$ cat src/rtl/rom_load_rx_if.sv
// Host-link bundle for rom_load_rx: serial input plus the ROM write port and frame status.
// The loader drives the write port and status through the master modport.
interface rom_load_rx_if;
  logic        rx;
  logic [15:0] rom_write_addr;
  logic [7:0]  rom_write_data;
  logic        rom_write_en;
  logic        busy;
  logic        frame_ok;
  logic        frame_err;

  modport master (
    input  rx,
    output rom_write_addr, rom_write_data, rom_write_en, busy, frame_ok, frame_err
  );

  modport slave (
    output rx,
    input  rom_write_addr, rom_write_data, rom_write_en, busy, frame_ok, frame_err
  );
endinterface

$ cat src/rtl/rom_load_rx.sv
// 8N1 UART receiver and frame parser turning host frames (A5, ADDR_HI, ADDR_LO, LEN,
// data..., CSUM) into ROM write strobes for run-time game ROM loading.
module rom_load_rx #(
  parameter int CLKS_PER_BIT = 104,
  parameter int TIMEOUT_CLKS = 120000
) (
  input  logic          clk,
  input  logic          rst,
  rom_load_rx_if.master bus
);

  localparam int CW = $clog2(CLKS_PER_BIT);
  localparam int TW = $clog2(TIMEOUT_CLKS);
  localparam logic [CW-1:0] HALF_LAST = CW'(CLKS_PER_BIT / 2 - 1);
  localparam logic [CW-1:0] BIT_LAST  = CW'(CLKS_PER_BIT - 1);
  localparam logic [TW-1:0] TMO_LAST  = TW'(TIMEOUT_CLKS - 1);
  localparam logic [7:0]    SYNC_BYTE = 8'hA5;

  typedef enum logic [1:0] {R_IDLE, R_START, R_DATA, R_STOP} rx_state_t;
  typedef enum logic [2:0] {P_SYNC, P_AHI, P_ALO, P_LEN, P_DATA, P_CSUM} p_state_t;

  // ---------------------------------------------------------------------------
  // Two-flop synchroniser; resets to the idle-high line level.
  // ---------------------------------------------------------------------------
  logic rx_meta, rx_s;

  // NOTE: sequential state uses non-blocking assignments so every flop samples the
  // pre-edge value of its neighbours regardless of statement order.
  always_ff @(posedge clk) begin
    if (rst) begin
      rx_meta <= 1'b1;
      rx_s    <= 1'b1;
    end else begin
      rx_meta <= bus.rx;
      rx_s    <= rx_meta;
    end
  end

  // ---------------------------------------------------------------------------
  // UART receive FSM
  // ---------------------------------------------------------------------------
  rx_state_t       r_state, r_state_d;
  logic [CW-1:0]   r_cnt, r_cnt_d;
  logic [2:0]      bit_idx, bit_idx_d;
  logic [7:0]      shift, shift_d;
  logic [7:0]      rx_byte, rx_byte_d;
  logic            byte_valid, byte_valid_d;
  logic            abort, abort_d;

  always_ff @(posedge clk) begin
    if (rst) begin
      r_state    <= R_IDLE;
      r_cnt      <= '0;
      bit_idx    <= '0;
      shift      <= '0;
      rx_byte    <= '0;
      byte_valid <= 1'b0;
      abort      <= 1'b0;
    end else begin
      r_state    <= r_state_d;
      r_cnt      <= r_cnt_d;
      bit_idx    <= bit_idx_d;
      shift      <= shift_d;
      rx_byte    <= rx_byte_d;
      byte_valid <= byte_valid_d;
      abort      <= abort_d;
    end
  end

  // NOTE: every signal written here gets a default first, so no path leaves it
  // unassigned and no latch is inferred.
  always_comb begin
    r_state_d    = r_state;
    r_cnt_d      = r_cnt + 1'b1;
    bit_idx_d    = bit_idx;
    shift_d      = shift;
    rx_byte_d    = rx_byte;
    byte_valid_d = 1'b0;
    abort_d      = 1'b0;

    unique case (r_state)
      R_IDLE: begin
        r_cnt_d = '0;
        if (!rx_s) r_state_d = R_START;
      end
      R_START: begin
        // Mid-start-bit re-check rejects short low glitches.
        if (r_cnt == HALF_LAST) begin
          r_cnt_d   = '0;
          bit_idx_d = '0;
          r_state_d = rx_s ? R_IDLE : R_DATA;
        end
      end
      R_DATA: begin
        if (r_cnt == BIT_LAST) begin
          r_cnt_d   = '0;
          shift_d   = {rx_s, shift[7:1]};
          bit_idx_d = bit_idx + 3'd1;
          if (bit_idx == 3'd7) r_state_d = R_STOP;
        end
      end
      R_STOP: begin
        if (r_cnt == BIT_LAST) begin
          r_cnt_d   = '0;
          r_state_d = R_IDLE;
          if (rx_s) begin
            byte_valid_d = 1'b1;
            rx_byte_d    = shift;
          end else begin
            abort_d = 1'b1;
          end
        end
      end
      default: r_state_d = R_IDLE;
    endcase
  end

  // ---------------------------------------------------------------------------
  // Frame parser FSM
  // ---------------------------------------------------------------------------
  p_state_t      p_state, p_state_d;
  logic [15:0]   addr, addr_d;
  logic [8:0]    cnt, cnt_d;
  logic [7:0]    sum, sum_d;
  logic [TW-1:0] tmo, tmo_d;
  logic          busy_q, busy_d;
  logic          ok_q, ok_d;
  logic          err_q, err_d;
  logic          wr_en_q, wr_en_d;
  logic [15:0]   wr_addr_q, wr_addr_d;
  logic [7:0]    wr_data_q, wr_data_d;

  always_ff @(posedge clk) begin
    if (rst) begin
      p_state   <= P_SYNC;
      addr      <= '0;
      cnt       <= '0;
      sum       <= '0;
      tmo       <= '0;
      busy_q    <= 1'b0;
      ok_q      <= 1'b0;
      err_q     <= 1'b0;
      wr_en_q   <= 1'b0;
      wr_addr_q <= '0;
      wr_data_q <= '0;
    end else begin
      p_state   <= p_state_d;
      addr      <= addr_d;
      cnt       <= cnt_d;
      sum       <= sum_d;
      tmo       <= tmo_d;
      busy_q    <= busy_d;
      ok_q      <= ok_d;
      err_q     <= err_d;
      wr_en_q   <= wr_en_d;
      wr_addr_q <= wr_addr_d;
      wr_data_q <= wr_data_d;
    end
  end

  always_comb begin
    p_state_d = p_state;
    addr_d    = addr;
    cnt_d     = cnt;
    sum_d     = sum;
    tmo_d     = '0;
    busy_d    = busy_q;
    ok_d      = 1'b0;
    err_d     = 1'b0;
    wr_en_d   = 1'b0;
    wr_addr_d = wr_addr_q;
    wr_data_d = wr_data_q;

    // A received byte takes priority over a timeout expiring in the same cycle.
    if (byte_valid) begin
      unique case (p_state)
        P_SYNC: begin
          if (rx_byte == SYNC_BYTE) begin
            p_state_d = P_AHI;
            busy_d    = 1'b1;
            sum_d     = '0;
          end
        end
        P_AHI: begin
          addr_d[15:8] = rx_byte;
          sum_d        = sum + rx_byte;
          p_state_d    = P_ALO;
        end
        P_ALO: begin
          addr_d[7:0] = rx_byte;
          sum_d       = sum + rx_byte;
          p_state_d   = P_LEN;
        end
        P_LEN: begin
          cnt_d     = (rx_byte == 8'h00) ? 9'd256 : {1'b0, rx_byte};
          sum_d     = sum + rx_byte;
          p_state_d = P_DATA;
        end
        P_DATA: begin
          wr_en_d   = 1'b1;
          wr_addr_d = addr;
          wr_data_d = rx_byte;
          addr_d    = addr + 16'd1;
          sum_d     = sum + rx_byte;
          cnt_d     = cnt - 9'd1;
          if (cnt == 9'd1) p_state_d = P_CSUM;
        end
        P_CSUM: begin
          if ((sum + rx_byte) == 8'h00) ok_d = 1'b1;
          else                          err_d = 1'b1;
          busy_d    = 1'b0;
          p_state_d = P_SYNC;
        end
        default: p_state_d = P_SYNC;
      endcase
    end else if (p_state != P_SYNC) begin
      if (abort || tmo == TMO_LAST) begin
        err_d     = 1'b1;
        busy_d    = 1'b0;
        p_state_d = P_SYNC;
      end else begin
        tmo_d = tmo + 1'b1;
      end
    end
  end

  assign bus.rom_write_en   = wr_en_q;
  assign bus.rom_write_addr = wr_addr_q;
  assign bus.rom_write_data = wr_data_q;
  assign bus.busy           = busy_q;
  assign bus.frame_ok       = ok_q;
  assign bus.frame_err      = err_q;

endmodule
$ cat src/flat_wrapper.sv
// flat-port wrapper written by rule: the top's interface ports become plain ports
module rom_load_rx_flat 
#(
  parameter int CLKS_PER_BIT = 104,
  parameter int TIMEOUT_CLKS = 120000
)
  (clk, rst, bus_rx, bus_rom_write_addr, bus_rom_write_data, bus_rom_write_en, bus_busy, bus_frame_ok, bus_frame_err);
  rom_load_rx_if bus_i ();
  input  logic clk;
  input  logic rst;
  input wire logic [$bits(bus_i.rx)-1:0] bus_rx;
  output wire logic [$bits(bus_i.rom_write_addr)-1:0] bus_rom_write_addr;
  output wire logic [$bits(bus_i.rom_write_data)-1:0] bus_rom_write_data;
  output wire logic [$bits(bus_i.rom_write_en)-1:0] bus_rom_write_en;
  output wire logic [$bits(bus_i.busy)-1:0] bus_busy;
  output wire logic [$bits(bus_i.frame_ok)-1:0] bus_frame_ok;
  output wire logic [$bits(bus_i.frame_err)-1:0] bus_frame_err;
  assign bus_i.rx = bus_rx;
  assign bus_rom_write_addr = bus_i.rom_write_addr;
  assign bus_rom_write_data = bus_i.rom_write_data;
  assign bus_rom_write_en = bus_i.rom_write_en;
  assign bus_busy = bus_i.busy;
  assign bus_frame_ok = bus_i.frame_ok;
  assign bus_frame_err = bus_i.frame_err;
  rom_load_rx #(.CLKS_PER_BIT(CLKS_PER_BIT), .TIMEOUT_CLKS(TIMEOUT_CLKS)) u_core (.clk(clk), .rst(rst), .bus(bus_i));
endmodule
$ cat config.mk
export PLATFORM = ihp-sg13g2
export DESIGN_NAME = rom_load_rx_flat
export DESIGN_NICKNAME = d
export VERILOG_FILES = /design/src/rtl/rom_load_rx_if.sv /design/src/rtl/rom_load_rx.sv /design/src/flat_wrapper.sv
export SDC_FILE = /design/constraint.sdc
export NUM_CORES = 1
export LEC_CHECK = 0
export ABC_AREA = 1
export BUFFER_PORTS_ARGS = -buffer_cell sg13g2_buf_2
export CORE_MARGIN = 24
export CORE_UTILIZATION = 55
export CTS_BUF_LIST = sg13g2_buf_2 sg13g2_buf_4 sg13g2_buf_8
export DETAILED_ROUTE_END_ITERATION = 10
export PLACE_DENSITY = 0.79
export SYNTH_ARGS = -nofsm -noshare
export SYNTH_HDL_FRONTEND = slang
export SYNTH_SLANG_ARGS = --single-unit
export TNS_END_PERCENT = 5
$ cat constraint.sdc
create_clock -name clk -period 1.4 [get_ports clk]
set_input_delay 0.28 -clock clk [delete_from_list [all_inputs] [get_ports clk]]
set_output_delay 0.28 -clock clk [all_outputs]
set_load 0.03 [all_outputs]
### Word-level counts from Yosys, hierarchy flattened

Index checks and enable logic that the tools add are counted.

| word-level totals | value |
|---|---|
| word-level logic and storage cells | 124 |
| output and inout bits | 28 |
| bits in registers | 113 |

| operators by class | value |
|---|---|
| eq/ne operators | 23 |
| $add $sub $neg | 6 |
| multiplexer cells | 39 |
| reduce and logical (&&, ||, !) cells | 30 |
| bitwise logic cells | 5 |

Operator list:

| cell | count |
|---|---|
| 8-bit one-hot mux with 2 select lines | 3 |
| 3-bit 2-to-1 mux | 7 |
| 7-bit one-hot mux with 3 select lines | 1 |
| 9-bit one-hot mux with 2 select lines | 1 |
| 17-bit by 1-bit adder with 17-bit output, second input constant | 1 |
| 17-bit equality test, second input constant | 1 |
| 16-bit by 1-bit adder with 16-bit output, second input constant | 1 |
| 8-bit zero test | 2 |
| 3-bit one-hot mux with 5 select lines | 1 |
| 7-bit 2-to-1 mux | 2 |
| 2-bit nonzero test | 7 |
| 1-bit 2-to-1 mux | 13 |
| 2-bit 2-to-1 mux | 6 |
| 2-bit by 1-bit != test with 1-bit output, second input constant | 5 |
| 2-bit AND reduction | 5 |
| 3-bit equality test, second input constant | 3 |
| 9-bit by 1-bit equality test with 1-bit output, second input constant | 1 |
| 9-bit 2-to-1 mux | 1 |
| 3-bit != test, second input constant | 3 |
| 3-bit AND reduction | 3 |
| 9-bit by 1-bit subtractor with 9-bit output, second input constant | 1 |
| 8-bit adder | 1 |
| 8-bit equality test, second input constant | 1 |
| 8-bit 2-to-1 mux | 1 |
| other kinds (22) | 32 |

### Depth between registers and ports, before layout

Gate-level depths: netlist of run 1.

| logic depth | value |
|---|---|
| word-level depth | 5 |
| gate-level depth with buffers | 17 |
| mapped depth without buffers | 17 |

### Worst setup path before layout of run 1

No wires, ideal clock.

| timing | value |
|---|---|
| kind | register to register |
| start | register u_core.addr[0] |
| end | register u_core.addr[15] |
| path slack | -0.010 ns |
| arrival | 1.288 ns |
| buffers on the path | 0 |
| cell stages (with the launch flop) | 11 |
| clock period less this slack | 1.410 ns |
| path through | dfrbpq_1 > nand2_2 > nor3_2 > nand4_1 > nor3_2 > nand4_1 > nor3_2 > nand3_1 > nand2_1 > nand2_2 > a21oi_2 |

| on the way | value |
|---|---|
| cells in the longest elaborated chain, start to end | 2 |

Ends and longest elaborated chain:

| what | RTL line | RTL |
|---|---|---|
| start: declaration | rom_load_rx.sv:122 | `logic [15:0] addr, addr_d;` |
| start signal: assignment | rom_load_rx.sv:148 | `addr <= addr_d;` |
| 16-bit by 1-bit adder with 16-bit output | rom_load_rx.sv:203 | `addr_d = addr + 16'd1;` |
| 8-bit one-hot mux with 2 select lines | rom_load_rx.sv:176 | `unique case (p_state)` |

Every way passes these cells.
A chain may end at the register's enable or synchronous reset.

### Worst setup path in the final report of run 1

| timing | value |
|---|---|
| start | register u_core.addr[2] |
| end | register u_core.addr[14] |

The elaborated chain is that of the path after synthesis.

==> run metrics, run 1 <==
number of max-cap violations 0; multi-input gate area in the final layout ~4100 sq um; data arrival time of the critical path between 1.5 and 2 ns; insertion delay of the later-clocked pin in the worst-skew pair ~0.42 ns; most used flip-flop cell after synthesis sg13g2_dfrbpq_1; Site Rows 35; maximum vdd drop 6150 uV; RSZ-0062 raised after global routing yes; total placed instance area between 10000 and 15000 sq um; total Metal4 wirelength after detailed routing 721 um; post-layout instance count excluding filler cells 929; type of origin of the critical path flop; level count of the clock H-tree 5; sink count of the clock tree ~110; setup skew after layout 0.00944 ns; count of buffering cells on the critical path with inverters included 2; global-route wire length before repair about 31000 um; Required @ worst endpoint roughly 1.7 ns; kind of cell adding the most delay to the critical path simple AND/OR/NAND/NOR gates; post-detail-place hpwl roughly 14000 um; drt wl/cell ~20 um; outcome finished, violations left; average cell area after synthesis 15.3 sq um; multiplexer area fraction after synthesis 0; highest attainable clock frequency roughly 700 MHz; number of global-route vias before repair about 5100; number of nets in the finished design approximately 900; simple-gate share of the synthesized area 0.209; WL Metal2 between 10000 and 15000 um; pins over their fanout limit 1; Critical Path, Cell by Cell inv_2 > nor3_2 > nand4_1 > nor3_2 > nand4_1 > nor3_2 > inv_1 > nand2_1 > nand3_1 > a21oi_2; via count normalized by instance count approximately 5.6; maximum buffer depth of the clock tree 3; pin slew with the least headroom to its limit 0.223 ns; area enclosed by the die boundary between 30000 and 40000 sq um; Final setup violation count 3; kind of end point of the critical path flop; max-slew violation count 0; FF+latch count, synth around 110; tapcells inserted 0; total power per unit cell area around 570 nW/um^2; mapped cell area 10200 sq um; standby leakage power around 390 nW; total CTS buffers 49; initial antenna violation count 0; number of violations reported at the end of detailed-routing iteration 0 roughly 320; first-pass detailed-route iteration total 5; Post-Syn Instances approximately 670; main combinational cell family by area after synthesis simple AND/OR/NAND/NOR gates; most common cell after layout, fill and taps aside sg13g2_tiehi; Post-Route Utilization 0.715; overall via count from detail_route about 5200; violations in the final reports max-fanout violations, negative setup slack; Final Wtd Congestion about 0.5; remaining antenna violation count after routing 0; most prevalent standard cell on the critical path sg13g2_nor3_2; clock transition at the registers of the reported paths around 0.04 ns; Vert. Die Dim around 180 um; Boundary Pins 31; synth unique cells 30; cell at the slowest stage of the critical path sg13g2_dfrbpq_1; largest net degree at the start of global routing 17; slowest cell delay on critical path approximately 0.20 ns; sequential area share after synthesis 0.543; clock tree from TritonCTS done; min setup slack post-route -0.00809 ns; total track usage 0.0769; Initial Utilization 0.567; time the worst path needs with I/O delays and setup roughly 1.4 ns; xor/xnor share of the synthesized area 0.0242; warnings from Yosys 1; Sequential Area approximately 5500 sq um; FILL cells ~830; highest-count cells in the layout ignoring fill and taps sg13g2_tiehi (113), sg13g2_dfrbpq_1 (108), sg13g2_inv_1 (94); area growth from synthesis to layout 26.0%; Remaining Overflow, GRT 0; detailed-route DRC error count 0; layout cell share with drive strength beyond 1 0.166; final standard cell area without fillers between 10000 and 15000 sq um; Port-buffer cells 30; Die X 184 um; total negative slack for setup checks -0.0154 ns; max-slew headroom at the worst pin 0.911; Setup Crit Path Kind flop to flop; final wirelength around 19000 um; number of diodes 0; worst min-delay path category primary input to flop; Inst Count DP roughly 850; Max Fanout on Critical Path 4; final cycle utilization of the critical path 1.01; floorplan core area between 15000 and 20000 sq um; number of failing hold endpoints at the final stage 0; area fraction in compound gates after synthesis 0.156; Routed Metal3 length about 8000 um; Root Driver sg13g2_buf_4
-- layer usage --
| metal | GRT usage | up-vias | part of all wire |
|---|---|---|---|
| Metal4 | 0.000399 | 3 | 0.038 |
| Metal3 | 0.114 | 161 | 0.41 |
| Metal1 | - | 2704 | - |
| Metal5 | 0 | - | 0.0013 |
| Metal2 | 0.204 | 2324 | 0.55 |
-- final timing paths --
path | start | to | slack (ns) | cells after the start
worst max-delay path | u_core.addr[2]$_SDFFE_PP0P_ | u_core.addr[14]$_SDFFE_PP0P_ | -0.008 | 10
worst min-delay path | rst | u_core.abort$_SDFF_PP0_ | 0.03 | 2
worst max register to register | u_core.addr[2]$_SDFFE_PP0P_ | u_core.addr[14]$_SDFFE_PP0P_ | -0.008 | 10
worst min register to register | u_core.tmo[0]$_SDFF_PP0_ | u_core.tmo[0]$_SDFF_PP0_ | 0.27 | 1
-- worst reg2reg max path: stages, from the launching register on --
cell,delay (ns)
sg13g2_dfrbpq_1,0.20
sg13g2_inv_2,0.06
sg13g2_nor3_2,0.11
sg13g2_nand4_1,0.16
sg13g2_nor3_2,0.12
sg13g2_nand4_1,0.18
sg13g2_nor3_2,0.17
sg13g2_inv_1,0.08
sg13g2_nand2_1,0.04
sg13g2_nand3_1,0.10
sg13g2_a21oi_2,0.08
-- repair_timing --
action / in CTS / in global routing
endpoints found under the setup margin: 16 / 58
setup buffers: 2 / 8
pin swaps: 3 / 9
endpoints found under the hold margin: 0 / 1
resized for setup: 17 / 33
hold buffers: 0 / 1
-- cell families after synthesis --
logic type | after synthesis
compound gates | 164
buf+inv | 115
other cells | 1
xor+xnor | 17
simple gates | 255
flops | 113
-- final cells by class --
type | count | area share
clock buffer | 49 | 0.0666
sequential | 113 | 0.431
clock inverter | 15 | 0.00635
tie | 113 | 0.0638
timing repair buffer | 115 | 0.0731
inverter | 88 | 0.0388
multi-input combinational | 436 | 0.320
-- Yosys cell counts (6+ instances only) --
cell,instances,area [sq um]
sg13g2_nor2_1,83,602
sg13g2_xnor2_1,8,116
sg13g2_a221oi_1,15,218
sg13g2_inv_1,87,474
sg13g2_nor3_2,6,98.0
sg13g2_nand2_2,6,65.3
sg13g2_nand2b_1,6,54.4
sg13g2_nor4_1,8,87.1
sg13g2_xor2_1,9,131
sg13g2_dfrbpq_1,113,5540
sg13g2_nand2_1,77,559
sg13g2_buf_1,25,181
sg13g2_nand3_1,20,181
sg13g2_nand4_1,7,76.2
sg13g2_nor3_1,27,245
sg13g2_a21oi_1,73,662
sg13g2_o21ai_1,71,644
-- state kept, by name (all words and copies together) (netlist names), 2 cells and up --
register and cells:
u_core.cnt 9, u_core.bus.rom_write_data 8, u_core.r_state 2, u_core.shift 8
u_core.r_cnt 7, u_core.bit_idx 3, u_core.rx_byte 8, u_core.bus.rom_write_addr 16
u_core.addr 16, u_core.tmo 17, u_core.p_state 3, u_core.sum 8
-- where the power goes --
part,internal [mW],switching (mW)
Sequential,4.40,0.0180
Combinational,0.0459,0.116
Clock,1.72,1.03
Total,6.17,1.17
-- per-stage QoR --
step / worst slack, ns / total power [mW] / hold WS, ns
final: -0.00809 / 7.33 / 0.0341
after global routing: -0.136 / 7.56 / 0.0106
after CTS: -0.00997 / 7.34 / 0.00840
after detailed placement: -0.115 / 4.61 / 0.263
after global placement: 0.0293 / 4.60 / 0.256
after floorplan: -0.0103 / 4.58 / 0.246
(Power assumes the default switching activity.)
==> run 2, diff against run 1 <==
--- a/config.mk
+++ b/config.mk
@@ -8,10 +8,9 @@
 export ABC_AREA = 1
 export BUFFER_PORTS_ARGS = -buffer_cell sg13g2_buf_2
 export CORE_MARGIN = 24
-export CORE_UTILIZATION = 55
-export CTS_BUF_LIST = sg13g2_buf_2 sg13g2_buf_4 sg13g2_buf_8
+export CORE_UTILIZATION = 54
 export DETAILED_ROUTE_END_ITERATION = 10
-export PLACE_DENSITY = 0.79
+export PLACE_DENSITY = 0.77
 export SYNTH_ARGS = -nofsm -noshare
 export SYNTH_HDL_FRONTEND = slang
 export SYNTH_SLANG_ARGS = --single-unit
==> run metrics, run 2 (synthesis results as in run 1) <==
floorplan core area 18200 sq um (+1.1%); sink count of the clock tree 113 (unchanged); Final setup violation count 3 (unchanged); Required @ worst endpoint 1.71 ns (about the same); outcome finished, violations left; beginning of the worst register-to-register path u_core.tmo[0]$_SDFF_PP0_; Largest register FFs 17 (unchanged); total CTS buffers 49 (unchanged); Port-buffer cells 30 (unchanged); min setup slack post-route -0.0207 ns (-0.0126 ns); final cycle utilization of the critical path 1.01 (+0.00904); Root Driver sg13g2_buf_4; time the worst path needs with I/O delays and setup 1.42 ns (+0.0126 ns); number of max-cap violations 0 (unchanged); Final Wtd Congestion 0.474 (-3.4%); slack of the worst reg-to-reg path -0.02 ns (about the same); Max Fanout on Critical Path 3 (-1); Hold Path Sink u_core.tmo[16]$_SDFF_PP0_; pin slew with the least headroom to its limit 0.232 ns (+0.00982 ns); type of origin of the critical path flop; worst min-delay path category primary input to flop; Site Rows 35 (unchanged); final wirelength 18700 um (-0.86%); kind of end point of the critical path flop; total power per unit cell area 568 nW/um^2 (-0.52%); Setup Crit Path Kind flop to flop; setup skew after layout 0.00741 ns (-0.00202 ns); pins over their fanout limit 1 (unchanged); number of diodes 0 (unchanged); standby leakage power 395 nW (+0.80%); total placed instance area 11700 sq um (about the same); Vert. Die Dim 185 um (+0.68%); largest net degree at the start of global routing 17 (unchanged); clock tree from TritonCTS done; highest attainable clock frequency 704 MHz (-0.89%); Boundary Pins 31 (unchanged); FILL cells 861 (+4.4%); number of global-route vias before repair 5220 (+1.4%); Design Power 7.32 mW (-0.23%); max-slew headroom at the worst pin 0.907 (-0.00392); layout cell share with drive strength beyond 1 0.159 (-0.00692); count of cells along the worst register-to-register path 15 (+5); global-route wire length before repair 30800 um (-0.35%); number of failing hold endpoints at the final stage 0 (unchanged); Die X 185 um (+0.68%); post-detail-place hpwl 14000 um (+1.2%); area enclosed by the die boundary 34400 sq um (+1.4%); number of nets in the finished design 928 (+0.98%); area growth from synthesis to layout 26.4%; via count normalized by instance count 5.48 (-1.9%); RR Endpoint u_core.tmo[16]$_SDFF_PP0_; number of violations reported at the end of detailed-routing iteration 0 241 (-25%); tapcells inserted 0 (unchanged); first-pass detailed-route iteration total 4 (-1); RSZ-0062 raised after global routing yes; Remaining Overflow, GRT 0 (unchanged); maximum vdd drop 12800 uV (+110%); detailed-route DRC error count 0 (unchanged); insertion delay of the later-clocked pin in the worst-skew pair 0.42 ns (about the same); Initial Utilization 0.561 (-0.00595); number of cells traversed by the worst hold path 4 (+2); final standard cell area without fillers 12900 sq um (+0.30%); Reg with most FFs u_core.tmo; overall via count from detail_route 5141 (-0.98%); remaining antenna violation count after routing 0 (unchanged); level count of the clock H-tree 5 (unchanged); maximum buffer depth of the clock tree 3 (unchanged); clock transition at the registers of the reported paths 0.04 ns (about the same); highest-count cells in the layout ignoring fill and taps sg13g2_tiehi (113), sg13g2_dfrbpq_1 (102), sg13g2_inv_1 (101); violations in the final reports max-fanout violations, negative setup slack; most common cell after layout, fill and taps aside sg13g2_tiehi; initial antenna violation count 0 (unchanged); max-slew violation count 0 (unchanged); total track usage 0.0751 (-0.00175); data arrival time of the critical path 1.73 ns (+0.02 ns); hold path start rst; drt wl/cell 20.0 um (-1.8%)
==> run 2: changes by cell type in the layout (fill, tap and decap cells not counted), moves of 2 or more <==
cell,change
sg13g2_inv_2,-6
sg13g2_inv_1,+7
sg13g2_nand2_1,+7
sg13g2_nand2_2,-7
sg13g2_buf_2,+2
sg13g2_dfrbpq_1,-6
sg13g2_dfrbpq_2,+6
sg13g2_buf_1,+6
==> run 2: area by class of cell <==
type                    instances  area, sq um  share of cell area
inverters                      88          483              0.0374
flip-flops and latches        113         5560               0.431
tie cells                     113          820              0.0636
multi-input cells             436         4080               0.316
clock inverters                15         81.6             0.00633
clock buffers                  49          856              0.0664
repair buffers                124         1020              0.0788
==> run 2: report_power, final <==
part	internal, mW	switching, mW	total, mW
registers	4.40	0.0184	4.42
clock network	1.72	1.01	2.74
logic	0.0458	0.117	0.163
total	6.17	1.15	7.32
==> run 2: routing by layer <==
layer | routed length, um | track usage
Metal3 | 8060 | 0.116
Metal5 | 0 | 0
Metal4 | 647 | 0.00210
Metal2 | 10000 | 0.192
==> run 2: worst max-delay path by stage <==
stage / startpoint / endpoint / slack (ns) / cells past startpoint
after floorplan: u_core.addr[0]$_SDFFE_PP0P_ / u_core.addr[15]$_SDFFE_PP0P_ / -0.01 / 10
after global placement: u_core.tmo[0]$_SDFF_PP0_ / u_core.tmo[14]$_SDFF_PP0_ / 0.03 / 12
after detailed placement: u_core.tmo[0]$_SDFF_PP0_ / u_core.tmo[2]$_SDFF_PP0_ / -0.09 / 12
after CTS: u_core.addr[0]$_SDFFE_PP0P_ / u_core.addr[14]$_SDFFE_PP0P_ / -0.02 / 10
after global routing: u_core.tmo[0]$_SDFF_PP0_ / u_core.tmo[16]$_SDFF_PP0_ / -0.12 / 15
final: u_core.tmo[0]$_SDFF_PP0_ / u_core.tmo[16]$_SDFF_PP0_ / -0.02 / 15
==> run 2: what timing repair did <==
action                                  4_1_cts  5_1_grt
resized for setup                            19       24
pin swaps                                     7       13
hold buffers                                  0        1
endpoints found under the setup margin       22       67
setup buffers                                15        7
hold endpoints to repair                      0        1
==> run 2: metrics by stage <==
step	hold WS [ns]	util	setup slack [ns]	instances	setup TNS, ns
CTS	0.0148	0.703	-0.0208	933	-0.0435
detailed placement	0.264	0.642	-0.0881	854	-0.842
floorplan	0.246	-	-0.0103	777	-0.0142
global placement	0.255	0.642	0.0267	854	0
global route	0.123	0.710	-0.121	938	-2.08
finish	0.142	0.710	-0.0207	938	-0.0443
==> run 2: worst max-delay path, cell delays in order, from the launching register on <==
cell and delay [ns]:
sg13g2_dfrbpq_2 0.19, sg13g2_nand2_2 0.06, sg13g2_nor2b_2 0.06, sg13g2_nand2_2 0.06, sg13g2_nor2b_2 0.06, sg13g2_nand2_2 0.07, sg13g2_nor3_2 0.11, sg13g2_nand2_2 0.08
sg13g2_nor3_2 0.12, sg13g2_nand2_2 0.08, sg13g2_nor2b_2 0.07, sg13g2_nand2_2 0.09, sg13g2_nor3_2 0.11, sg13g2_nand2_1 0.08, sg13g2_nand2_1 0.04, sg13g2_nor2_1 0.03
==> run 3, diff against run 2 <==
--- a/config.mk
+++ b/config.mk
@@ -10,7 +10,7 @@
 export CORE_MARGIN = 24
 export CORE_UTILIZATION = 54
 export DETAILED_ROUTE_END_ITERATION = 10
-export PLACE_DENSITY = 0.77
+export PLACE_DENSITY_LB_ADDON = 0.25
 export SYNTH_ARGS = -nofsm -noshare
 export SYNTH_HDL_FRONTEND = slang
 export SYNTH_SLANG_ARGS = --single-unit
==> run metrics, run 3 (synthesis results as in run 1) <==
number of diodes 0 (unchanged); layout cell share with drive strength beyond 1 0.147 (-0.0121); count of cells along the worst register-to-register path 15 (unchanged); Vert. Die Dim 185 um (unchanged); WL Metal2 9980 um (-0.45%); most common cell after layout, fill and taps aside sg13g2_tiehi; number of failing hold endpoints at the final stage 0 (unchanged); total CTS buffers 49 (unchanged); final wirelength 18500 um (-1.4%); clock transition at the registers of the reported paths 0.04 ns (about the same); capturing element of the worst setup path u_core.tmo[16]$_SDFF_PP0_; maximum vdd drop 22200 uV (+73%); Die X 185 um (unchanged); Site Rows 35 (unchanged); pins over their fanout limit 1 (unchanged); sink count of the clock tree 113 (unchanged); number of cells traversed by the worst hold path 4 (unchanged); Initial Utilization 0.561 (unchanged); most prevalent standard cell on the critical path sg13g2_nand2_2; data arrival time of the critical path 1.73 ns (about the same); via count normalized by instance count 5.49 (+0.24%); maximum buffer depth of the clock tree 3 (unchanged); Critical Path, Cell by Cell nand2_2 > nor2b_2 > nand2_2 > nor2b_2 > nand2_2 > nor3_2 > nand2_2 > nor3_2 > nand2_2 > nor2b_2 > nand2_2 > nor3_2 > nand2_1 > nand2_1 > nor2_1; Final setup violation count 2 (-1); highest attainable clock frequency 709 MHz (+0.66%); detailed-route DRC error count 0 (unchanged); level count of the clock H-tree 5 (unchanged); post-layout instance count excluding filler cells 927 (-1.2%); cell at the slowest stage of the critical path sg13g2_dfrbpq_2; Remaining Overflow, GRT 0 (unchanged); worst min-delay path category primary input to flop; outcome finished, violations left; RSZ-0062 raised after global routing yes; number of violations reported at the end of detailed-routing iteration 0 287 (+19%); Port-buffer cells 30 (unchanged); Post-Route Utilization 0.705 (-0.00460); drt wl/cell 19.9 um (-0.24%); Routed Metal3 length 8070 um (about the same); Place WS -0.111 ns (-0.0225 ns); area enclosed by the die boundary 34400 sq um (unchanged); RR Endpoint u_core.tmo[16]$_SDFF_PP0_; largest net degree at the start of global routing 17 (unchanged); number of global-route vias before repair 5146 (-1.4%); pin slew with the least headroom to its limit 0.219 ns (-0.0138 ns); final cycle utilization of the critical path 1.01 (-0.00669); max-slew violation count 0 (unchanged); floorplan core area 18200 sq um (unchanged); total track usage 0.0751 (unchanged); violations in the final reports max-fanout violations, negative setup slack; Largest register FFs 17 (unchanged); area growth from synthesis to layout 25.6%; Setup Crit Path Kind flop to flop; standby leakage power 402 nW (+1.8%); number of max-cap violations 0 (unchanged); Inst Count DP 852 (-0.23%); setup skew after layout 0.0112 ns (+0.00378 ns); Final Wtd Congestion 0.483 (+1.9%); worst setup path start u_core.tmo[0]$_SDFF_PP0_; insertion delay of the later-clocked pin in the worst-skew pair 0.43 ns (about the same); slowest cell delay on critical path 0.20 ns (about the same); remaining antenna violation count after routing 0 (unchanged); global-route wire length before repair 30500 um (-0.91%); kind of end point of the critical path flop; total power per unit cell area 572 nW/um^2 (+0.77%); first-pass detailed-route iteration total 4 (unchanged); initial antenna violation count 0 (unchanged); time the worst path needs with I/O delays and setup 1.41 ns (-0.00937 ns); Root Driver sg13g2_buf_4; Max Fanout on Critical Path 3 (unchanged); slack of the worst reg-to-reg path -0.01 ns (about the same); min setup slack post-route -0.0114 ns (+0.00937 ns); number of nets in the finished design 917 (-1.2%); Boundary Pins 31 (unchanged); Reg with most FFs u_core.tmo; overall via count from detail_route 5093 (-0.93%); kind of cell adding the most delay to the critical path simple AND/OR/NAND/NOR gates; highest-count cells in the layout ignoring fill and taps sg13g2_tiehi (113), sg13g2_dfrbpq_1 (109), sg13g2_inv_1 (100); total Metal4 wirelength after detailed routing 421 um (-35%); clock tree from TritonCTS done; tapcells inserted 0 (unchanged); Required @ worst endpoint 1.72 ns (about the same); type of origin of the critical path flop; max-slew headroom at the worst pin 0.913 (+0.00551); post-detail-place hpwl 13600 um (-2.7%); depth of the critical timing path with buffers and inverters included 15 (unchanged); count of buffering cells on the critical path with inverters included 0 (unchanged); beginning of the worst register-to-register path u_core.tmo[0]$_SDFF_PP0_
## run 3: how the worst min path moves through the flow
stage | slack [ns] | end | from
floorplan | 0.25 | u_core.tmo[0]$_SDFF_PP0_ | u_core.tmo[0]$_SDFF_PP0_
global placement | 0.25 | u_core.tmo[0]$_SDFF_PP0_ | u_core.tmo[0]$_SDFF_PP0_
detailed placement | 0.26 | u_core.r_cnt[0]$_SDFF_PP0_ | u_core.r_cnt[0]$_SDFF_PP0_
CTS | 0.006 | u_core.rx_meta$_SDFF_PP1_ | bus_rx
global route | 0.08 | u_core.tmo[16]$_SDFF_PP0_ | rst
finish | 0.09 | u_core.tmo[16]$_SDFF_PP0_ | rst
## run 3: report_power, final
group	total [mW]	internal [mW]	switching [mW]
combinational	0.167	0.0481	0.119
sequential	4.41	4.40	0.0172
clock	2.74	1.73	1.02
total	7.32	6.17	1.15
## run 3: cell type report
cell class	instances	area (sq um)
sequential	113	5540
inverter	88	484
multi-input combinational	436	4060
tie	113	820
clock inverter	15	81.6
clock buffer	49	856
fill	868	5360
timing repair buffer	113	965
## run 3: repair_timing
item                                    in CTS  in global routing
pin swaps                                    2                  7
setup buffers                                1                  9
endpoints found under the hold margin        0                  1
endpoints found under the setup margin      23                 52
hold buffers                                 0                  1
resized for setup                            9                 19
## run 3: worst min-delay path, cell delays in order
cell and delay (ns):
sg13g2_buf_2 0.08, sg13g2_nor4_2 0.06, sg13g2_nand2_1 0.04, sg13g2_nor2_1 0.03
## run 3: routing by layer
| layer | track usage | vias up |
|---|---|---|
| Metal1 | - | 2704 |
| Metal2 | 0.190 | 2275 |
| Metal3 | 0.118 | 112 |
| Metal4 | 0 | 2 |
| Metal5 | 0 | - |
## run 3: through the flow
stage | total power [mW] | hold slack (ns) | TNS, ns | area (sq um)
2_1_floorplan | 4.58 | 0.246 | -0.0142 | 11000
3_3_place_gp | 4.61 | 0.254 | -0.0280 | 11700
3_5_place_dp | 4.61 | 0.260 | -1.29 | 11700
4_1_cts | 7.34 | 0.00575 | -0.00355 | 12700
5_1_grt | 7.57 | 0.0787 | -1.28 | 12800
6_report | 7.32 | 0.0910 | -0.0209 | 12800
